<file path="config.mk">
export PLATFORM = asap7
export DESIGN_NAME = iter_divider
export DESIGN_NICKNAME = d
export VERILOG_FILES = /design/src/rtl/iter_divider.sv
export SDC_FILE = /design/constraint.sdc
export NUM_CORES = 1
export LEC_CHECK = 0
export ABC_AREA = 1
export BUFFER_PORTS_ARGS = -buffer_cell BUFx2_ASAP7_75t_R
export CAP_MARGIN = 20
export CORE_ASPECT_RATIO = 1.25
export CORE_MARGIN = 1
export CORE_UTILIZATION = 35
export CORNER = BC
export DETAILED_ROUTE_END_ITERATION = 10
export SLEW_MARGIN = 30
export SYNTH_ARGS = -nofsm -noshare
export SYNTH_HDL_FRONTEND = slang
export SYNTH_SLANG_ARGS = --single-unit
</file>
<file path="constraint.sdc">
# times in ps, capacitances in fF
create_clock -name clk -period 574 [get_ports clk]
set_input_delay 86.1 -clock clk [delete_from_list [all_inputs] [get_ports clk]]
set_output_delay 86.1 -clock clk [all_outputs]
set_load 0.5 [all_outputs]
</file>
<file path="src/rtl/iter_divider.sv">
// Multi-cycle unsigned restoring divider: one quotient bit per clock, start/busy/done handshake.
// Divide-by-zero completes immediately with an all-ones quotient and the dividend as the remainder.
module iter_divider #(
    parameter int unsigned WIDTH = 16,
    parameter int unsigned CNT_W = 5
) (
    input  logic             clk,
    input  logic             rst_n,
    input  logic             start,
    input  logic [WIDTH-1:0] dividend,
    input  logic [WIDTH-1:0] divisor,
    output logic [WIDTH-1:0] quotient,
    output logic [WIDTH-1:0] remainder,
    output logic             carry_out,
    output logic             div_by_zero,
    output logic             busy,
    output logic             done
);

    typedef enum logic [1:0] {IDLE, CALC, DONE} state_t;

    state_t           state_q, state_d;
    logic [WIDTH-1:0] work_q, work_d;
    logic [WIDTH-1:0] prem_q, prem_d;
    logic [WIDTH-1:0] dsr_q, dsr_d;
    logic [CNT_W-1:0] cnt_q, cnt_d;
    logic [WIDTH-1:0] quo_q, quo_d;
    logic [WIDTH-1:0] rem_q, rem_d;
    logic             dbz_q, dbz_d;

    // The stored partial remainder is always below the divisor, so its top bit is
    // implicitly 0; the WIDTH+1-bit trial operand is formed from it each cycle.
    logic [WIDTH:0] shifted;
    logic [WIDTH:0] diff;

    assign shifted = {prem_q, work_q[WIDTH-1]};
    assign diff    = shifted - {1'b0, dsr_q};

    always_ff @(posedge clk) begin
        if (!rst_n) begin
            state_q <= IDLE;
            work_q  <= '0;
            prem_q  <= '0;
            dsr_q   <= '0;
            cnt_q   <= '0;
            quo_q   <= '0;
            rem_q   <= '0;
            dbz_q   <= 1'b0;
        end else begin
            state_q <= state_d;
            work_q  <= work_d;
            prem_q  <= prem_d;
            dsr_q   <= dsr_d;
            cnt_q   <= cnt_d;
            quo_q   <= quo_d;
            rem_q   <= rem_d;
            dbz_q   <= dbz_d;
        end
    end

    always_comb begin
        state_d = state_q;
        work_d  = work_q;
        prem_d  = prem_q;
        dsr_d   = dsr_q;
        cnt_d   = cnt_q;
        quo_d   = quo_q;
        rem_d   = rem_q;
        dbz_d   = dbz_q;
        unique case (state_q)
            IDLE: begin
                if (start) begin
                    if (divisor != '0) begin
                        work_d  = dividend;
                        dsr_d   = divisor;
                        prem_d  = '0;
                        cnt_d   = '0;
                        state_d = CALC;
                    end else begin
                        quo_d   = '1;
                        rem_d   = dividend;
                        dbz_d   = 1'b1;
                        state_d = DONE;
                    end
                end
            end
            CALC: begin
                if (!diff[WIDTH]) begin
                    prem_d = diff[WIDTH-1:0];
                    work_d = {work_q[WIDTH-2:0], 1'b1};
                end else begin
                    prem_d = shifted[WIDTH-1:0];
                    work_d = {work_q[WIDTH-2:0], 1'b0};
                end
                cnt_d = cnt_q + CNT_W'(1);
                if (cnt_q == CNT_W'(WIDTH - 1)) begin
                    quo_d   = work_d;
                    rem_d   = prem_d;
                    dbz_d   = 1'b0;
                    state_d = DONE;
                end
            end
            DONE:    state_d = IDLE;
            default: state_d = IDLE;
        endcase
    end

    assign quotient    = quo_q;
    assign remainder   = rem_q;
    assign div_by_zero = dbz_q;
    assign carry_out   = dbz_q;
    assign busy        = (state_q == CALC);
    assign done        = (state_q == DONE);

endmodule
</file>
; ---- Word level (Yosys, flattened, before mapping)
; Index checks and enable logic that the tools add are counted.
[totals]
register_bits = 88
latch_bits = 0
mem_bits_rw = 0
mem_bits_ro = 0
in_bits = 35
out_inout_bits = 36
word_cells = 51
memories = 0
[classes]
n_addsub = 2
mul = 0
n_div = 0
order_cmp = 0
eq_ne = 7
shifts = 0
n_mux = 27
n_bitwise = 0
reduce_logical = 7
[ops]
columns = op, n
row1 = $mux W16, 11
row2 = $pmux W16 S2, 4
row3 = $sub A17 B16 Y17, 1
row4 = $reduce_bool A16 Y1, 1
row5 = $mux W5, 2
row6 = $pmux W5 S2, 1
row7 = $mux W2, 3
row8 = $ne A2 B2 Y1 const B, 3
row9 = $reduce_and A3 Y1, 2
row10 = $add A5 B1 Y5 const B, 1
row11 = $eq A5 B4 Y1 const B, 1
row12 = $mux W1, 4
row13 = $pmux W2 S2, 1
row14 = $reduce_and A4 Y1, 1
row15 = $eq A2 B1 Y1 const B, 1
row16 = $eq A2 B2 Y1 const B, 1
row17 = $logic_not A2 Y1, 1
row18 = $ne A2 B1 Y1 const B, 1
row19 = $pmux W1 S2, 1
row20 = $reduce_and A2 Y1, 1
row21 = $reduce_bool A2 Y1, 1

; ---- Longest topological paths before layout
; Gate-level depths: netlist of the first run.
[depth]
ltp_word = 4
depth_mapped = 15
depth_no_buf = 14

; ---- Least setup slack after synthesis of the first run
; OpenSTA, ideal clock, no wires.
[synth_timing]
path_type = input-to-reg
from = in divisor[7]
to = reg dsr_q[10]
setup_time_ps = 10.1
t_arrival_ps = 260.6
t_required_ps = 563.9
setup_slack_ps = 303.3
path_stages = 9
path_buffers = 1
cell_sequence = OR4x1 -> NOR2x1 -> NAND2x1 -> NAND2x1 -> NOR2x1 -> INVx1 -> BUFx2 -> NAND2x1 -> OA211x2
[synth_via]
elab_chain_len = 2
[synth_lines]
columns = element, line_no
row1 = start: declaration, 11  ; input logic [WIDTH-1:0] divisor,
row2 = $reduce_bool A16 Y1, 73  ; if (divisor != '0) begin
row3 = $reduce_and A3 Y1 (no source line), --
row4 = end signal: assignment, 53  ; dsr_q <= dsr_d;
row5 = end: declaration, 25  ; logic [WIDTH-1:0] dsr_q, dsr_d;
; No other way between the ends.
; A chain may end at the register's enable or synchronous reset.

; ---- Final worst setup path of the first run
[layout_timing]
from = reg work_q[15]
to = reg prem_q[9]
[layout_via]
elab_chain_len = 3
[layout_lines]
columns = element, line_no
row1 = start: declaration, 23  ; logic [WIDTH-1:0] work_q, work_d;
row2 = start signal: assignment, 51  ; work_q <= work_d;
row3 = $sub A17 B16 Y17, 37  ; assign diff = shifted - {1'b0, dsr_q};
row4 = $mux W16, 88  ; if (!diff[WIDTH]) begin
row5 = $pmux W16 S2, 70  ; unique case (state_q)
row6 = end signal: assignment, 52  ; prem_q <= prem_d;
row7 = end: declaration, 24  ; logic [WIDTH-1:0] prem_q, prem_d;
; No other way between the ends.

==> impl_metrics.csv, run 1 <==
group,metric,value,unit
sta,relSlewSlack,0.348,
final_layout,fin_nets,740,
global_route,grt_max_degree,69,
placement,io_buffers,70,
die,fp.dieArea,290,um^2
power,swShare,0.347,
clock_tree,ctsRootBufferMaster,"BUFx4",
synth,syn_inst,647,
global_route,overflow,0,
synth,syn-num-nets,683,
worst_setup_path,end_kind,"flop",
global_route,grt_pass1_wl,2530,um
synth,yosysWarnings,1,
final_layout,area_growth,11.8,%
worst_setup_path,cp_max_fo,17,
clock_tree,cts.clk_slew.worst_paths,23,ps
worst_setup_path,crit_path_start_kind,"flop",
worst_setup_path,max_stage_delay,93,ps
final_layout,register_area,25.7,um^2
global_route,track_usage,0.0675,
clock_tree,cts_inserted_buffers,9,
status,status,"finished clean",
power,clkPwrFrac,0.252,
clock_tree,post-cts-setup-buffer-count,0,
worst_setup_path,slowest_stage,"OAI21x1",
sta,finalHoldViolations,0,
synth,synth_fa_ha_area_frac,0.00425,
sta,rsz0062_at_grt,"false",
synth,synth_comb_area_leader,"compound AO/OA/AOI/OAI gates",
global_route,first_global_vias,5162,
synth,synth_xor_area_frac,0.0597,
detailed_routing,wl_per_cell,1.86,um
worst_setup_path,crit_family,"compound AO/OA/AOI/OAI gates",
worst_setup_path,crit_type,"reg -> reg",
final_layout,final_common_cell,"INVx1",
die,die_w,15.4,um
synth,syn_avg_cell_area,0.122,um^2
synth,synth_seq_cells,88,
placement,dpl.hpwl,1200,um
power,combPwrFrac,0.348,
detailed_routing,ant_nets,0,
synth,synthTopCellsByArea,"DFFHQNx1, NAND2x1, AOI21x1",
detailed_routing,drt-initial-drc-count,117,
die,initial_core_util,0.358,
power,intPower,466,uW
sta,fin_crit,343,ps
power,switchingPower,248,uW
clock_tree,ctsResizeCount,0,
sta,skew,4.69,ps
die,io-pin-count,71,
detailed_routing,first_pass_iters,4,
placement,gp_congestion,0.571,
run,cap_viol_max_count,0,
detailed_routing,drcViolationCount,0,
sta,setup_viol,0,
synth,syn_area,78.9,um^2
synth,synth_largest_area_cell,"DFFHQNx1",
sta,fin_crit_sh,0.598,
worst_setup_path,crit_buf_inv,2,
clock_tree,clk_latency,50,ps
clock_tree,cts_sinks,88,
power,finalPower,713,uW
clock_tree,cts_hold_buf,0,
detailed_routing,drt-total-wl,1540,um
sta,drv_slew,0,
synth,synth_top_area_frac,0.325,
synth,synth_cell_types,29,
final_layout,multiInputGateArea,45.5,um^2
power,seq_power_share,0.400,
sta,worst_pin_slew,209,ps
power,power_density,8090,nW/um^2
clock_tree,htreeDepth,3,
worst_setup_path,crit_arrival,388,ps
die,die-height,18.8,um
placement,dpl_worst_slack,215,ps
sta,finalSetupTns,0,ps
clock_tree,cts_tree,"built",
worst_setup_path,crit_top_cell,"OAI21x1",
synth,yosys.area_share.simple,0.240,
die,core,221,um^2
detailed_routing,avgViaCountPerCell,6.25,
power,p_leak,53.5,nW
final_layout,mostFrequentLayoutCells,"INVx1, NAND2x1, DFFHQNx1, NOR2x1, BUFx2",
synth,synth_compound_area_frac,0.273,
sta,worst_slack,231,ps
die,num_rows,61,
min_path,hold_class,"reg -> reg",
final_layout,drive_gt1_frac,0.315,
final_layout,antennaDiodeCount,0,
final_layout,fillCellCount,1112,
sta,fmaxAchievable,2910,MHz
power,peakVddDrop,0.00238,V
worst_setup_path,path_cells,"NAND2x1 > INVx1 > FAx1 > INVx1 > NOR2x1 > OAI21x1 > OAI21x1 > AOI211x1 > OAI21x1 > NOR2x2 > NOR2x2 > AOI21x1",
clock_tree,clockBufferDepth,2,
worst_setup_path,required,619,ps
detailed_routing,vias,5193,
synth,ys_seq_area_frac,0.325,
[worst register-to-register path: stages, from the launching register on]
cell	delay, ps
DFFHQNx1	52
NAND2x1	22
INVx1	12
FAx1	23
INVx1	11
NOR2x1	10
OAI21x1	14
OAI21x1	28
AOI211x1	21
OAI21x1	93
NOR2x2	31
NOR2x2	14
AOI21x1	9
[per-stage QoR]
step	hold WS (ps)	cell area (um^2)	cells	utilization
3_5_place_dp	42.4	85.5	815	0.388
5_1_grt	43.5	88.1	831	0.400
2_1_floorplan	39.3	78.9	647	-
6_report	42.5	88.1	831	0.400
4_1_cts	42.7	88.1	831	0.400
3_3_place_gp	40.5	85.5	815	0.388
[power by group through the flow]
stage / registers, mW / logic (mW) / clock network [mW]
floorplan: 0.292 / 0.217 / 0
global placement: 0.295 / 0.247 / 0
detailed placement: 0.295 / 0.249 / 0
CTS: 0.286 / 0.250 / 0.181
global route: 0.287 / 0.260 / 0.188
finish: 0.285 / 0.248 / 0.180
[synthesized netlist by cell type]
library cell and instances:
INVx1 108, DFFHQNx1 88, NAND2x1 88, NOR2x1 72
AOI21x1 56, OA21x2 36, OAI21x1 35, OA211x2 29
BUFx2 27, NOR2x2 23, XOR2x2 19, AO22x1 15
INVx2 8, AND2x2 7, XNOR2x2 6, AO21x1 5
AOI211x1 4, OR4x1 4, AOI221x1 3, XNOR2x1 3
BUFx6f 2, NAND2x2 2, AOI22x1 1, BUFx12f 1
FAx1 1, MAJx2 1, NAND3x1 1, OR3x1 1
XOR2x1 1
[logic make-up (layout without fill, tap and decap cells)]
logic type / count (synthesis) / count (layout)
adders and majority gates: 2 / 2
and+or+nand+nor: 198 / 198
AOI/OAI and AO/OA: 184 / 184
DFF: 88 / 88
buffers and inverters: 146 / 208
xor gates and xnor gates: 29 / 29
[registers in the layout, summed over array words and instances, names as in the netlist]
| name | cells |
|---|---|
| carry_out | 1 |
| quotient | 16 |
| dsr_q | 16 |
| prem_q | 16 |
| state_q | 2 |
| work_q | 16 |
| cnt_q | 5 |
| remainder | 16 |
[area by class of cell]
cell class	instances	share of cell area
repair buffers	76	0.0639
well taps	122	0.0404
clock buffers	13	0.0215
inverters	116	0.0589
clock inverters	3	0.00811
multi-input cells	413	0.516
flip-flops and latches	88	0.291
[per-layer routing]
metal | track usage | up-vias | wire [um]
M1 | - | 2153 | -
M2 | 0.146 | 2816 | 615
M3 | 0.146 | 181 | 793
M4 | 0.0150 | 43 | 82
M5 | 0.0205 | 0 | 51
M6 | 0 | 0 | 0
M7 | 0 | - | 0
[path summary, 6_finish.rpt]
kind                                         startpoint                     end  cells past startpoint  slack, ps
worst max-delay path            work_q[15]$_SDFFE_PN0P_  prem_q[9]$_SDFFE_PN0P_                     12        231
worst min-delay path              cnt_q[2]$_SDFFE_PN0P_   cnt_q[2]$_SDFFE_PN0P_                      2         43
worst max register to register  work_q[15]$_SDFFE_PN0P_  prem_q[9]$_SDFFE_PN0P_                     12        231
worst min register to register    cnt_q[2]$_SDFFE_PN0P_   cnt_q[2]$_SDFFE_PN0P_                      2         43
No activity file was read; power rests on OpenSTA's default activity.
==> inputs of run 2 (changes only) <==
Settings changed: ABC_AREA 1 to 0.
Clock period 574 ps to 290 ps, I/O delays scaled along.
==> impl_metrics.csv, run 2 <==
group,metric,value,unit
worst_setup_path,crit_path_start_kind,"flop",
detailed_routing,ant_nets,0,
synth,ys_seq_area_frac,0.346,
synth,synth_cell_types,43,
run,cap_viol_max_count,0,
die,fp.dieArea,275,um^2
global_route,overflow,0,
detailed_routing,dr_wl_m3,846,um
min_path,hold_end,"dsr_q[2]$_SDFFE_PN0P_",
worst_setup_path,crit_buf_inv,2,
clock_tree,clockBufferDepth,2,
global_route,grt_max_degree,45,
clock_tree,ctsRootBufferMaster,"BUFx4",
detailed_routing,drcViolationCount,0,
worst_setup_path,slowest_stage,"DFFHQNx1",
die,num_rows,60,
synth,synth_top_area_frac,0.346,
worst_setup_path,reg2reg_depth,11,
detailed_routing,drt-m2-wl,647,um
sta,drv_slew,0,
final_layout,fillCellCount,1048,
sta,worst_pin_slew,108,ps
worst_setup_path,end_kind,"flop",
final_layout,drive_gt1_frac,0.463,
die,core,210,um^2
detailed_routing,vias,5603,
worst_setup_path,path_cells,"INVx1 > NAND2x1 > INVx1 > FAx1 > MAJx2 > OA211x2 > OA21x2 > OR3x2 > NAND2x2 > AO32x1 > OA211x2",
sta,finalSetupTns,0,ps
power,peakVddDrop,0.00387,V
placement,gp_congestion,0.598,
synth,ys.flop_type,"DFFHQNx1",
sta,fmaxAchievable,3550,MHz
global_route,first_global_vias,5290,
clock_tree,cts_sinks,88,
worst_setup_path,crit_family,"compound AO/OA/AOI/OAI gates",
final_layout,register_area,25.7,um^2
worst_setup_path,critical_path_depth,11,
detailed_routing,first_pass_iters,4,
synth,async_reset_ff_frac,0,
synth,synth_commonest_cells,"DFFHQNx1, INVx1, OA211x2",
clock_tree,cts_hold_buf,0,
detailed_routing,wl_m4,119,um
sta,fin_crit_sh,0.972,
detailed_routing,avgViaCountPerCell,7.12,
sta,fin_crit,282,ps
worst_setup_path,crit_arrival,323,ps
worst_setup_path,max_stage_delay,40,ps
power,power_density,15400,nW/um^2
final_layout,antennaDiodeCount,0,
synth,synth_largest_area_cell,"DFFHQNx1",
worst_setup_path,r2r-end,"remainder[12]$_SDFFE_PN0P_",
die,io-pin-count,71,
sta,worst_slack,8.03,ps
detailed_routing,drt-initial-drc-count,142,
sta,skew,5.02,ps
synth,yosysMostFrequentCell,"DFFHQNx1",
synth,syn_area,74.3,um^2
die,initial_core_util,0.354,
clock_tree,htreeDepth,3,
sta,finalHoldViolations,0,
detailed_routing,wl_per_cell,2.12,um
final_layout,mostFrequentLayoutCells,"DFFHQNx1, INVx1, OA211x2, BUFx2, OR3x1",
min_path,worstHoldStart,"divisor[2]",
final_layout,multiInputGateArea,41.8,um^2
synth,synth_seq_cells,88,
clock_tree,cts_tree,"built",
global_route,track_usage,0.0733,
final_layout,fin_nets,698,
detailed_routing,drt-total-wl,1670,um
global_route,grt_pass1_wl,2620,um
sta,setup_viol,0,
synth,yosysWarnings,1,
placement,dpl.hpwl,1260,um
die,die-height,18.3,um
synth,synthTopCellsByArea,"DFFHQNx1, OA211x2, OR3x1",
clock_tree,cts_inserted_buffers,9,
worst_setup_path,r2r-start,"dsr_q[0]$_SDFFE_PN0P_",
synth,syn_avg_cell_area,0.124,um^2
worst_setup_path,cp_max_fo,12,
worst_setup_path,ff2ff_setup_slack,8,ps
min_path,whs_path_depth,2,
sta,rsz0062_at_grt,"false",
clock_tree,cts.clk_slew.worst_paths,23,ps
worst_setup_path,required,331,ps
final_layout,final_common_cell,"DFFHQNx1",
synth,syn-num-nets,633,
synth,syn_inst,597,
worst_setup_path,crit_type,"reg -> reg",
min_path,hold_class,"in -> reg",
placement,io_buffers,70,
clock_tree,clk_latency,51,ps
sta,relSlewSlack,0.664,
placement,dpl_worst_slack,6.46,ps
power,p_leak,60.4,nW
status,status,"finished clean",
die,die_w,15.0,um
final_layout,area_growth,13.9,%
==> run 2: layout make-up <==
type / instances / share of cell area
clock buffers: 14 / 0.0281
well taps: 120 / 0.0414
repair buffers: 91 / 0.0848
clock inverters: 2 / 0.00276
multi-input cells: 386 / 0.495
flip-flops and latches: 88 / 0.303
inverters: 86 / 0.0447
==> run 2: kinds of logic after synthesis <==
kind of cell	count (synthesis)	synth area share
AOI/OAI and AO/OA	199	0.304
xor gates and xnor gates	26	0.0569
buffers and inverters	123	0.0911
and+or+nand+nor	157	0.194
adders and majority gates	4	0.00805
DFF	88	0.346
==> run 2: report_power, final <==
part           switching, mW  internal (mW)  total [mW]
clock                  0.176          0.227       0.403
combinational          0.181          0.208       0.389
sequential            0.0216          0.488       0.510
total                  0.378          0.923        1.30
==> run 2: how the worst max path moves through the flow <==
| stage | start | end | slack (ps) |
|---|---|---|---|
| final | dsr_q[0]$_SDFFE_PN0P_ | remainder[12]$_SDFFE_PN0P_ | 8 |
| after global routing | dsr_q[0]$_SDFFE_PN0P_ | remainder[12]$_SDFFE_PN0P_ | 2 |
| after CTS | dsr_q[0]$_SDFFE_PN0P_ | remainder[12]$_SDFFE_PN0P_ | 9 |
| after detailed placement | dsr_q[0]$_SDFFE_PN0P_ | remainder[12]$_SDFFE_PN0P_ | 6 |
| after global placement | dsr_q[0]$_SDFFE_PN0P_ | remainder[12]$_SDFFE_PN0P_ | 11 |
| after floorplan | dsr_q[0]$_SDFFE_PN0P_ | remainder[15]$_SDFFE_PN0P_ | 12 |
==> run 2: what timing repair did <==
action | 4_1_cts | 5_1_grt
gates resized for setup | 0 | 0
setup endpoints to repair | 0 | 2
setup buffers | 0 | 0
==> run 2: per-layer routing <==
layer,global-route usage,share of wire
M4,0.0195,0.071
M2,0.156,0.39
M7,0,0
M5,0.0219,0.033
M6,0,0
M3,0.158,0.51
==> run 2: worst register-to-register path, stage by stage, from the launching register on <==
cell      delay, ps
DFFHQNx1         40
INVx1            12
NAND2x1           9
INVx1            11
FAx1             19
MAJx2            25
OA211x2          26
OA21x2           28
OR3x2            33
NAND2x2          20
AO32x1           29
OA211x2          21
==> run 2: per-stage QoR <==
stage	power [mW]	cells	hold WS (ps)	instance area, um^2	util
floorplan	0.867	597	39.2	74.3	-
global placement	0.912	771	41.3	82.0	0.390
detailed placement	0.914	771	42.4	82.0	0.390
CTS	1.30	787	11.5	84.6	0.403
global route	1.33	787	9.75	84.6	0.403
finish	1.30	787	12.4	84.6	0.403
==> inputs of run 3 (changes only) <==
Settings changed: CORE_UTILIZATION 35 to 53, PLACE_DENSITY set to 0.78, REMOVE_ABC_BUFFERS set to 1.
==> impl_metrics.csv, run 3 (synthesis gave the netlist of run 2 again) <==
group,metric,value,unit
status,status,"finished clean",
die,core,136,um^2
placement,place_inst,744,
detailed_routing,dr_wl_m3,788,um
clock_tree,cts.clk_slew.worst_paths,20,ps
min_path,hold_class,"in -> reg",
clock_tree,cts_inserted_buffers,9,
clock_tree,ctsRootBufferMaster,"BUFx4",
power,peakVddDrop,0.00706,V
global_route,grt_max_degree,36,
global_route,track_usage,0.0981,
die,num_rows,48,
min_path,whs_path_depth,2,
detailed_routing,drt-initial-drc-count,152,
clock_tree,ctsResizeCount,0,
die,io-pin-count,71,
sta,fin_crit,285,ps
detailed_routing,first_pass_iters,4,
detailed_routing,ant_nets,0,
worst_setup_path,required,330,ps
final_layout,fin_util,0.607,
worst_setup_path,end_kind,"flop",
clock_tree,clockBufferDepth,2,
sta,worst_pin_slew,84.8,ps
worst_setup_path,endpoint,"remainder[12]$_SDFFE_PN0P_",
power,p_leak,59.1,nW
clock_tree,htreeDepth,3,
detailed_routing,drcViolationCount,0,
placement,dpl.hpwl,1150,um
clock_tree,clk_latency,48,ps
detailed_routing,wl_m4,121,um
worst_setup_path,cp_max_fo,13,
final_layout,mostFrequentLayoutCells,"DFFHQNx1, INVx1, OA211x2, BUFx2, OR3x1",
final_layout,fin_nets,696,
global_route,first_global_vias,5294,
placement,gp_congestion,0.555,
detailed_routing,vias,5611,
placement,io_buffers,70,
die,initial_core_util,0.544,
detailed_routing,wl_per_cell,2.03,um
sta,relSlewSlack,0.735,
worst_setup_path,reg2reg_depth,11,
worst_setup_path,r2r-start,"work_q[15]$_SDFFE_PN0P_",
final_layout,drive_gt1_frac,0.461,
final_layout,fillCellCount,754,
worst_setup_path,r2r-end,"remainder[12]$_SDFFE_PN0P_",
final_layout,area_growth,11.6,%
detailed_routing,drt-m2-wl,580,um
run,cap_viol_max_count,0,
die,die-height,15.2,um
final_layout,final_common_cell,"DFFHQNx1",
clock_tree,cts_sinks,88,
detailed_routing,avgViaCountPerCell,7.38,
die,die_w,12.6,um
clock_tree,cts_tree,"built",
global_route,overflow,0,
sta,skew,3.33,ps
final_layout,instances_no_fill,760,
detailed_routing,drt-total-wl,1550,um
worst_setup_path,ff2ff_setup_slack,5,ps
sta,drv_slew,0,
power,power_density,14600,nW/um^2
final_layout,antennaDiodeCount,0,
sta,finalHoldViolations,0,
sta,fin_crit_sh,0.982,
sta,fmaxAchievable,3510,MHz
worst_setup_path,crit_type,"reg -> reg",
sta,setup_viol,0,
worst_setup_path,crit_path_start_kind,"flop",
die,fp.dieArea,192,um^2
worst_setup_path,crit_start,"work_q[15]$_SDFFE_PN0P_",
power,finalPower,1.21,mW
worst_setup_path,crit_arrival,325,ps
global_route,grt_pass1_wl,2480,um
run 3: layer usage:
layer,GRT usage,vias up,share of wire
M1,-,2206,-
M2,0.215,3026,0.38
M3,0.211,328,0.51
M4,0.0175,51,0.078
M5,0.0298,0,0.035
M6,0,0,0
M7,0,-,0
run 3: report_power, final:
group | leakage (nW) | total (mW) | switching, mW | internal, mW
Combinational | 43.1 | 0.386 | 0.178 | 0.208
Clock | 1.58 | 0.317 | 0.166 | 0.151
Sequential | 14.4 | 0.510 | 0.0222 | 0.488
Total | 59.1 | 1.21 | 0.366 | 0.847
run 3: how the worst min path moves through the flow:
stage          slack, ps                      to                   start
3_5_place_dp          41  carry_out$_SDFFE_PN0P_  carry_out$_SDFFE_PN0P_
5_1_grt               12   dsr_q[5]$_SDFFE_PN0P_              divisor[5]
4_1_cts               13   dsr_q[5]$_SDFFE_PN0P_              divisor[5]
3_3_place_gp          41  carry_out$_SDFFE_PN0P_  carry_out$_SDFFE_PN0P_
6_report              14   dsr_q[6]$_SDFFE_PN0P_              divisor[6]
2_1_floorplan         39  carry_out$_SDFFE_PN0P_  carry_out$_SDFFE_PN0P_
run 3: layout make-up:
type                            instances  area (um^2)  area share
Clock inverter                          2        0.219     0.00264
Clock buffer                           13         1.71      0.0206
Tap cell                               96         2.80      0.0338
Timing Repair Buffer                   89         6.88      0.0830
Inverter                               86         3.78      0.0456
Multi-Input combinational cell        386         41.8       0.505
Sequential cell                        88         25.7       0.310
run 3: worst max-delay path, stage by stage, from the launching register on:
cell,delay [ps]
DFFHQNx1,50
NAND2x1,14
INVx1,12
FAx1,21
MAJx2,26
OA211x2,23
OA21x2,28
OR3x2,30
OAI21x1,8
BUFx6f,19
AO32x1,22
OA211x2,20
run 3: timing repair:
| action | CTS | global route |
|---|---|---|
| setup buffers | 0 | 1 |
| endpoints found under the setup margin | 0 | 13 |
| hold buffers | 0 | 0 |
run 3: metrics by stage:
stage / TNS, ps / worst slack [ps] / area [um^2] / hold WS (ps)
after floorplan: -2420 / -74.0 / 71.3 / 39.2
after global routing: -0.593 / -0.446 / 82.9 / 11.8
after detailed placement: -2.27 / -1.45 / 80.8 / 41.3
final: 0 / 5.13 / 82.9 / 13.8
after global placement: 0 / 4.07 / 80.8 / 41.5
after CTS: 0 / 1.45 / 82.7 / 13.2
